File: src/rtl/fpu_issue_scheduler_pkg.sv
// FPU issue scheduler shared types: op codes, unit codes,
// op-to-unit steering and the packed result width.
package fpu_issue_scheduler_pkg;

  localparam int FPU_RES_W   = 40;
  localparam int FPU_N_UNITS = 4;

  localparam logic [4:0] FPU_OP_ADD   = 5'd0;
  localparam logic [4:0] FPU_OP_SUB   = 5'd1;
  localparam logic [4:0] FPU_OP_MUL   = 5'd2;
  localparam logic [4:0] FPU_OP_DIV   = 5'd3;
  localparam logic [4:0] FPU_OP_SQRT  = 5'd4;
  localparam logic [4:0] FPU_OP_MIN   = 5'd5;
  localparam logic [4:0] FPU_OP_MAX   = 5'd6;
  localparam logic [4:0] FPU_OP_FMADD = 5'd7;

  typedef enum logic [1:0] {
    UNIT_ADD,
    UNIT_MUL,
    UNIT_DIV,
    UNIT_SQRT
  } fpu_unit_t;

  // Unlisted ops (compares, conversions) run on the adder.
  function automatic fpu_unit_t fpu_unit_of(
    input logic [4:0] op
  );
    fpu_unit_of = UNIT_ADD;
    case (op)
      FPU_OP_MUL,
      FPU_OP_FMADD: fpu_unit_of = UNIT_MUL;
      FPU_OP_DIV:   fpu_unit_of = UNIT_DIV;
      FPU_OP_SQRT:  fpu_unit_of = UNIT_SQRT;
      default:      fpu_unit_of = UNIT_ADD;
    endcase
  endfunction

endpackage

File: src/rtl/fpu_issue_scheduler_if.sv
// Decode, functional-unit and writeback handshakes of the
// FPU issue scheduler; slave = scheduler, master = pipeline.
interface fpu_issue_scheduler_if #(
  parameter int N_UNITS = 4,
  parameter int RES_W   = 40
);
  logic                     valid_in;
  logic                     ready_out;
  logic [4:0]               op;
  logic [N_UNITS-1:0]       unit_valid;
  logic [N_UNITS-1:0]       unit_ready;
  logic [N_UNITS-1:0]       unit_valid_out;
  logic [N_UNITS-1:0]       unit_ready_in;
  logic [N_UNITS*RES_W-1:0] unit_res;
  logic                     valid_out;
  logic                     ready_in;
  logic [RES_W-1:0]         res_out;
  logic                     busy;

  modport slave (
    input  valid_in, op, unit_ready,
    input  unit_valid_out, unit_res,
    input  ready_in,
    output ready_out, unit_valid,
    output unit_ready_in, valid_out,
    output res_out, busy
  );

  modport master (
    output valid_in, op, unit_ready,
    output unit_valid_out, unit_res,
    output ready_in,
    input  ready_out, unit_valid,
    input  unit_ready_in, valid_out,
    input  res_out, busy
  );
endinterface

File: src/rtl/fpu_issue_scheduler_order_fifo.sv
// Program-order FIFO of unit codes for in-flight FPU ops;
// the head names the unit whose result retires next.
module fpu_order_fifo
  import fpu_issue_scheduler_pkg::*;
#(
  parameter int DEPTH = 4
) (
  input  logic      clk,
  input  logic      reset,
  input  logic      flush,
  input  logic      push,
  input  logic      pop,
  input  fpu_unit_t din,
  output fpu_unit_t head,
  output logic      full,
  output logic      empty
);
  localparam int PW = $clog2(DEPTH);
  localparam int CW = $clog2(DEPTH+1);

  fpu_unit_t      mem_q [DEPTH];
  fpu_unit_t      mem_d [DEPTH];
  logic [PW-1:0]  wr_q, wr_d;
  logic [PW-1:0]  rd_q, rd_d;
  logic [CW-1:0]  cnt_q, cnt_d;

  always_comb begin
    mem_d = mem_q;
    wr_d  = wr_q;
    rd_d  = rd_q;
    if (push) begin
      mem_d[wr_q] = din;
      wr_d = wr_q + PW'(1);
    end
    if (pop) rd_d = rd_q + PW'(1);
    cnt_d = cnt_q + CW'(push) - CW'(pop);
    if (flush) begin
      wr_d  = '0;
      rd_d  = '0;
      cnt_d = '0;
    end
  end

  always_ff @(posedge clk) begin
    if (reset) begin
      wr_q  <= '0;
      rd_q  <= '0;
      cnt_q <= '0;
      for (int i = 0; i < DEPTH; i++)
        mem_q[i] <= UNIT_ADD;
    end else begin
      wr_q  <= wr_d;
      rd_q  <= rd_d;
      cnt_q <= cnt_d;
      mem_q <= mem_d;
    end
  end

  assign head  = mem_q[rd_q];
  assign full  = (cnt_q == CW'(DEPTH));
  assign empty = (cnt_q == '0);

endmodule

File: src/rtl/fpu_issue_scheduler.sv
// FPU issue scheduler: steers ops to units, retires results
// in program order and guards unit results from overwrite.
module fpu_issue_scheduler
  import fpu_issue_scheduler_pkg::*;
#(
  parameter int N_UNITS = FPU_N_UNITS,
  parameter int DEPTH   = 4,
  parameter int RES_W   = FPU_RES_W
) (
  input  logic clk,
  input  logic reset,
  input  logic flush,
  fpu_issue_scheduler_if.slave bus
);
  localparam int CW = $clog2(DEPTH+1);

  fpu_unit_t     u;
  fpu_unit_t     head;
  logic          full;
  logic          empty;
  logic          push;
  logic          pop;
  logic          kill;
  logic [CW-1:0] out_cnt_q [N_UNITS];
  logic [CW-1:0] out_cnt_d [N_UNITS];

  assign kill = flush || reset;
  assign u    = fpu_unit_of(bus.op);

  fpu_order_fifo #(
    .DEPTH (DEPTH)
  ) u_fifo (
    .clk   (clk),
    .reset (reset),
    .flush (flush),
    .push  (push),
    .pop   (pop),
    .din   (u),
    .head  (head),
    .full  (full),
    .empty (empty)
  );

  always_comb begin
    bus.unit_valid    = '0;
    bus.unit_valid[u] = bus.valid_in && !full && !kill;
    bus.ready_out     = bus.unit_ready[u] && !full && !kill;
    bus.valid_out     = !empty && !kill
                     && bus.unit_valid_out[head];
    bus.res_out       = '0;
    if (!empty)
      bus.res_out = bus.unit_res[int'(head)*RES_W +: RES_W];
    push = bus.valid_in && bus.ready_out;
    pop  = bus.valid_out && bus.ready_in;
    // A busy unit may only take a new op as its result leaves.
    for (int i = 0; i < N_UNITS; i++) begin
      bus.unit_ready_in[i] = (out_cnt_q[i] == '0)
        || (!empty && int'(head) == i && bus.ready_in);
      out_cnt_d[i] = out_cnt_q[i]
        + CW'(push && int'(u) == i)
        - CW'(pop && int'(head) == i);
      if (flush) out_cnt_d[i] = '0;
    end
  end

  always_ff @(posedge clk) begin
    if (reset) begin
      for (int i = 0; i < N_UNITS; i++)
        out_cnt_q[i] <= '0;
    end else begin
      out_cnt_q <= out_cnt_d;
    end
  end

  assign bus.busy = !empty;

endmodule
File: src/flat_wrapper.sv
// flat-port wrapper written by rule: the top's interface ports become plain ports
module fpu_issue_scheduler_flat import fpu_issue_scheduler_pkg::*;
#(
  parameter int N_UNITS = FPU_N_UNITS,
  parameter int DEPTH   = 4,
  parameter int RES_W   = FPU_RES_W
)
  (clk, reset, flush, bus_valid_in, bus_op, bus_unit_ready, bus_unit_valid_out, bus_unit_res, bus_ready_in, bus_ready_out, bus_unit_valid, bus_unit_ready_in, bus_valid_out, bus_res_out, bus_busy);
  fpu_issue_scheduler_if #(.N_UNITS(N_UNITS), .RES_W(RES_W)) bus_i ();
  input  logic clk;
  input  logic reset;
  input  logic flush;
  input wire logic [$bits(bus_i.valid_in)-1:0] bus_valid_in;
  input wire logic [$bits(bus_i.op)-1:0] bus_op;
  input wire logic [$bits(bus_i.unit_ready)-1:0] bus_unit_ready;
  input wire logic [$bits(bus_i.unit_valid_out)-1:0] bus_unit_valid_out;
  input wire logic [$bits(bus_i.unit_res)-1:0] bus_unit_res;
  input wire logic [$bits(bus_i.ready_in)-1:0] bus_ready_in;
  output wire logic [$bits(bus_i.ready_out)-1:0] bus_ready_out;
  output wire logic [$bits(bus_i.unit_valid)-1:0] bus_unit_valid;
  output wire logic [$bits(bus_i.unit_ready_in)-1:0] bus_unit_ready_in;
  output wire logic [$bits(bus_i.valid_out)-1:0] bus_valid_out;
  output wire logic [$bits(bus_i.res_out)-1:0] bus_res_out;
  output wire logic [$bits(bus_i.busy)-1:0] bus_busy;
  assign bus_i.valid_in = bus_valid_in;
  assign bus_i.op = bus_op;
  assign bus_i.unit_ready = bus_unit_ready;
  assign bus_i.unit_valid_out = bus_unit_valid_out;
  assign bus_i.unit_res = bus_unit_res;
  assign bus_i.ready_in = bus_ready_in;
  assign bus_ready_out = bus_i.ready_out;
  assign bus_unit_valid = bus_i.unit_valid;
  assign bus_unit_ready_in = bus_i.unit_ready_in;
  assign bus_valid_out = bus_i.valid_out;
  assign bus_res_out = bus_i.res_out;
  assign bus_busy = bus_i.busy;
  fpu_issue_scheduler #(.N_UNITS(N_UNITS), .DEPTH(DEPTH), .RES_W(RES_W)) u_core (.clk(clk), .reset(reset), .flush(flush), .bus(bus_i));
endmodule
File: config.mk
export PLATFORM = asap7
export DESIGN_NAME = fpu_issue_scheduler_flat
export DESIGN_NICKNAME = d
export VERILOG_FILES = /design/src/rtl/fpu_issue_scheduler_pkg.sv /design/src/rtl/fpu_issue_scheduler_if.sv /design/src/rtl/fpu_issue_scheduler_order_fifo.sv /design/src/rtl/fpu_issue_scheduler.sv /design/src/flat_wrapper.sv
export SDC_FILE = /design/constraint.sdc
export NUM_CORES = 1
export LEC_CHECK = 0
export ABC_AREA = 1
export BUFFER_PORTS_ARGS = -buffer_cell BUFx2_ASAP7_75t_R
export CAP_MARGIN = 20
export CORE_MARGIN = 2.5
export CORE_UTILIZATION = 49
export CORNER = BC
export CTS_CLUSTER_DIAMETER = 5
export DETAILED_ROUTE_END_ITERATION = 8
export HOLD_SLACK_MARGIN = 8.0
export PLACE_DENSITY = 0.88
export SYNTH_ARGS = -nofsm -noshare
export SYNTH_HDL_FRONTEND = slang
export SYNTH_HIERARCHICAL = 1
export SYNTH_MINIMUM_KEEP_SIZE = 0
export SYNTH_SLANG_ARGS = --single-unit
File: constraint.sdc
# times in ps, capacitances in fF
create_clock -name clk -period 595 [get_ports clk]
set_clock_uncertainty 10 [all_clocks]
set_input_delay 59.5 -clock clk [delete_from_list [all_inputs] [get_ports clk]]
set_output_delay 59.5 -clock clk [all_outputs]
set_load 3 [all_outputs]
==> run metrics, run 1 <==
vias in the first global route 4302; sw frac 28.9%; number of I/O port buffers 228; sequential power share 39.9%; clock power share 23.0%; Clock Sinks 27; fin crit share 66.9%; fmax 2.51 GHz; Comb pwr share 37.1%; Clock Path Buffers 2; GPL Wtd Cong 0.540; cell area after synthesis 47.3 um2; Antenna diodes 0; Root Driver BUFx2; CTS H-Tree Depth 1; Setup crit start kind flop; Worst-path clk slew 36 ps; Slew HR 46.7%; area grow syn2layout 36.3%; setup_tns 0 ps; core area 92.4 um2; die width 14.8 um; slew at the pin with the worst max-slew slack 171 ps; Int Pwr 0.000123 W; Post-synth ARST share 0%; layout cell share with drive strength beyond 1 56.6%; Layout Nets 784; DP HPWL 1570 um; 1st-iter DRT viols 115; fillcell total 505; wl on M2 586 um; Num CTS Buffers 3; CP required 615 ps; syn nets 574; vias 4686; Remaining DRCs 0; Multi-input gate area 35.3 um2; Yosys top cell by area AO22x1; Slew Limit Fails 0; Hold Path Class in2reg; latest clock arrival within the worst-skew pair 39 ps; maximum VDD drop 0.00113 V; Hold Vio Cnt, Final 0; DRT antenna net count 0; CTS tree done; total grt overflow 0; CTS Hold Buffers Added 0; Vias/cell 6.98; pin count of the biggest net entering global routing 45; dpl ws 206 ps; Post-CTS Repair Setup Buffers 0; Commonest cells post-synth 80 x AO22x1, 49 x OA21x2, 33 x INVx1; cts repair resizes 0; Mapped Cells 392; Syn Area/Cell 0.121 um2; Seq/Total Area, Yosys 16.7%; first-pass GRT wire length 2620 um; Global Route Usage Sum 9.37%; starting density of the core 51.2%; area share of the largest cell type after synthesis 22.2%; final worst-path setup slack 197 ps; most frequent cell after synthesis AO22x1; wire per inst 2.69 um; Util after Layout 69.8%; crit path DAT 418 ps; RSZ-0062 raised after global routing no; critical path class reg2reg; Die Y 14.8 um; I/O Pins 229; M3 WL 729 um; Final min period 398 ps; switching pwr 0.0000500 W; Main synth FF type DFFHQNx1; status completed; Die ar. 220 um2; leakage power 41.2 nW; Worst Path Max Fanout 43; #FFs+latches synth 27; Rows 35; DR pass1 iterations 2; M4 wire length 337 um; Max-Cap Viols 0; Final Routed Wirelength 1800 um; synth unique cells 34; final-report setup violation count 0; Pwr per Cell Area 2680 nW/um2; synthesis warning total 34; Setup crit end kind flop; Seq. cell area 7.87 um2; largest cells by area after synthesis AO22x1 22%, DFFHQNx1 17%, OA21x2 11%
-- path summary, 6_finish.rpt --
path,cells past startpoint,from,endpoint,slack (ps)
min reg2reg,2,u_core/out_cnt_q[8]$_SDFF_PP0_,u_core/out_cnt_q[8]$_SDFF_PP0_,36
max,13,u_core/u_fifo/rd_q[1]$_SDFFE_PP0P_,u_core/out_cnt_q[11]$_SDFF_PP0_,197
max reg2reg,13,u_core/u_fifo/rd_q[1]$_SDFFE_PP0P_,u_core/out_cnt_q[11]$_SDFF_PP0_,197
min,2,reset,u_core/u_fifo/mem_q[3]$_SDFFE_PP0P_,26
-- state kept, by name, summed over array words and instances (netlist names) --
name and cells:
u_core/u_fifo/rd_q 2, u_core/u_fifo/cnt_q 3, u_core/out_cnt_q 12, u_core/u_fifo/wr_q 2, u_core/u_fifo/mem_q 8
-- cell families after synthesis --
kind of cell,share of synthesized area [%]
AOI/OAI and AO/OA,43.7
and+or+nand+nor,25.3
buffers and inverters,8.73
DFF,16.7
xor gates and xnor gates,3.89
adders and majority gates,1.73
-- cells in the final DEF (no fill, tap or decap), types with 10 or more instances in the layout --
| cell type | n |
|---|---|
| NAND2x1 | 21 |
| OAI21x1 | 17 |
| AND3x1 | 14 |
| DFFHQNx1 | 27 |
| BUFx2 | 231 |
| NOR2x2 | 10 |
| OA21x2 | 49 |
| AND2x2 | 16 |
| NOR2x1 | 26 |
| INVx1 | 33 |
| AO22x1 | 80 |
| AOI21x1 | 15 |
-- power groups by stage --
stage	Sequential [W]	Clock [W]	Combinational (W)
2_1_floorplan	0.0000715	0	0.0000351
3_3_place_gp	0.0000717	0	0.0000631
3_5_place_dp	0.0000717	0	0.0000640
4_1_cts	0.0000690	0.0000399	0.0000641
5_1_grt	0.0000691	0.0000415	0.0000668
6_report	0.0000690	0.0000397	0.0000641
-- metal layers --
layer	global-route usage [%]	vias to the layer above	share of wire [%]
M7	0	-	0
M1	-	1803	-
M5	4.45	2	8.2
M2	17.8	2379	33
M4	8.17	107	19
M6	0	0	0
M3	16.1	395	40
-- critical path, cell delays in order (launching register included) --
cell,delay [ps]
DFFHQNx1,66
OA21x2,27
AOI22x1,14
NOR2x1,76
AOI22x1,26
AOI21x1,24
AND3x1,30
XNOR2x1,23
NAND2x1,8
INVx1,10
FAx1,18
NAND2x1,14
AND2x2,15
OA21x2,15
-- per-stage QoR --
step	hold WS (ps)	cell area (um2)	total power, W	instances
finish	26.0	64.4	0.000173	671
floorplan	30.9	47.3	0.000107	392
CTS	26.1	64.4	0.000173	671
global placement	32.6	64.0	0.000135	667
detailed placement	33.2	64.0	0.000136	667
global route	26.2	64.4	0.000177	671
-- layout make-up --
cell class	count	area share (%)
Tap cell	70	3.17
Multi-Input combinational cell	298	54.7
Inverter	42	3.12
Sequential cell	27	12.2
Timing Repair Buffer	230	26.1
Clock buffer	4	0.701
Power figures use the tool's default switching activity.
==> inputs of run 2 (changes only) <==
- CORE_UTILIZATION: 49 -> 46
- PLACE_DENSITY: 0.88 -> 0.83
- clock period: 595 -> 380 ps (I/O delays scaled with it)
==> run 2 against run 1 <==
Sequential power increased by 57%. Power increased by 69%. Critical path depth decreased by 5. Non-clock buffer count increased by 5. Global-route usage decreased by 0.27 points. Count of clock-buffer cells in the layout unchanged. Final area increased by 1.1%. Clock power increased by 110%. Worst hold slack got worse by 15 ps. Sequential cell count unchanged.
==> run metrics, run 2 (synthesis results as in run 1) <==
Pwr per Cell Area 4480 nW/um2; CP bufs+invs 3; I/O Pins 229; CP top delay family compound AO/OA/AOI/OAI gates; Regs by FF count u_core/out_cnt_q (12), u_core/u_fifo/mem_q (8), u_core/u_fifo/cnt_q (3); Slew Limit Fails 0; Hold Vio Cnt, Final 0; number of I/O port buffers 228; Biggest register u_core/out_cnt_q; Comb pwr share 34.7%; Clock Path Buffers 2; DR pass1 iterations 4; switching pwr 0.0000818 W; critical path class reg2out; status completed; Final Routed Wirelength 1830 um; Final min period 344 ps; Rows 36; sequential power share 37.0%; vias in the first global route 4396; Setup crit end kind primary output; core area 98.2 um2; GPL Wtd Cong 0.529; pin count of the biggest net entering global routing 45; Util after Layout 66.4%; area grow syn2layout 37.8%; cts repair resizes 0; commonest non-fill, non-tap cell in the layout BUFx2; Root Driver BUFx2; CTS Hold Buffers Added 1; Vias/cell 6.88; Setup crit start kind flop; Clock Sinks 27; Die Y 15.1 um; hold slack 10.9 ps; Die ar. 229 um2; wire per inst 2.70 um; commonest non-fill, non-tap cells in the layout 232 x BUFx2, 80 x AO22x1, 49 x OA21x2; slew at the pin with the worst max-slew slack 106 ps; Remaining DRCs 0; final-report setup violation count 0; Global Route Usage Sum 9.10%; maximum VDD drop 0.00243 V; layout cell share with drive strength beyond 1 56.9%; RSZ-0062 raised after global routing no; dpl ws 35.0 ps; starting density of the core 48.2%; critical path, cell by cell OA21x2, AOI22x1, INVx1, NOR2x1, BUFx3, AO22x1, OA21x2, BUFx2; final worst-path setup slack 36.3 ps; crit path DAT 296 ps; max FFs per register 12; fmax 2.91 GHz; Slew HR 66.9%; latest clock arrival within the worst-skew pair 40 ps; Antenna diodes 0; CP required 332 ps; setup_tns 0 ps; fin crit share 90.5%; total grt overflow 0; Int Pwr 0.000210 W; clock power share 28.2%; slowest CP cell DFFHQNx1; first-pass GRT wire length 2620 um; Max-Cap Viols 0; sw frac 28.0%; Worst-path clk slew 38 ps; final instance area 65.1 um2; CTS H-Tree Depth 1; Post-CTS Repair Setup Buffers 0; Worst Path Max Fanout 44; die width 15.1 um; 1st-iter DRT viols 87; CTS tree done; DRT antenna net count 0; vias 4668; Layout Nets 789; leakage power 41.9 nW; max incr delay on CP 67 ps; Most common cell on crit path OA21x2; area post-placement 64.4 um2; DP HPWL 1600 um; Hold Path Class in2reg; Num CTS Buffers 3
run 2: worst paths after layout:
path / from / end / slack, ps / depth (start not counted)
worst min-delay path: flush / u_core/u_fifo/cnt_q[0]$_SDFF_PP0_ / 11 / 4
worst min register to register: u_core/out_cnt_q[8]$_SDFF_PP0_ / u_core/out_cnt_q[8]$_SDFF_PP0_ / 36 / 2
worst max-delay path: u_core/u_fifo/rd_q[1]$_SDFFE_PP0P_ / bus_res_out[8] / 36 / 8
worst max register to register: u_core/u_fifo/rd_q[1]$_SDFFE_PP0P_ / u_core/out_cnt_q[11]$_SDFF_PP0_ / 55 / 14
run 2: power groups by stage:
stage	clock, W	combinational [W]	sequential (W)
2_1_floorplan	0	0.0000549	0.000112
3_3_place_gp	0	0.0000992	0.000112
3_5_place_dp	0	0.000101	0.000112
4_1_cts	0.0000824	0.000101	0.000108
5_1_grt	0.0000858	0.000105	0.000108
6_report	0.0000824	0.000101	0.000108
run 2: per-layer routing:
layer	up-vias	GRT usage [%]	share of wire, %	wire length (um)
M1	1811	-	-	-
M2	2366	17.0	32	587
M3	407	15.7	39	717
M4	82	8.42	21	383
M5	2	4.16	7.8	143
M6	0	0	0	0
M7	-	0	0	0
run 2: area by class of cell:
type	instances	area, um2
fillers	492	33.0
multi-input cells	298	35.3
flip-flops and latches	27	7.87
repair buffers	235	17.2
well taps	72	2.10
inverters	42	2.01
clock buffers	4	0.656
run 2: stage by stage:
stage / power (W) / std cells
floorplan: 0.000167 / 392
global placement: 0.000211 / 673
detailed placement: 0.000213 / 673
CTS: 0.000292 / 678
global route: 0.000299 / 678
finish: 0.000292 / 678
run 2: worst reg2reg max path, delay by kind of cell, from the launching register on:
kind,cells,stage delay (ps)
AOI/OAI and AO/OA,5,86
buffers and inverters,2,26
xor gates and xnor gates,1,23
and+or+nand+nor,5,86
adders and majority gates,1,18
DFF,1,67
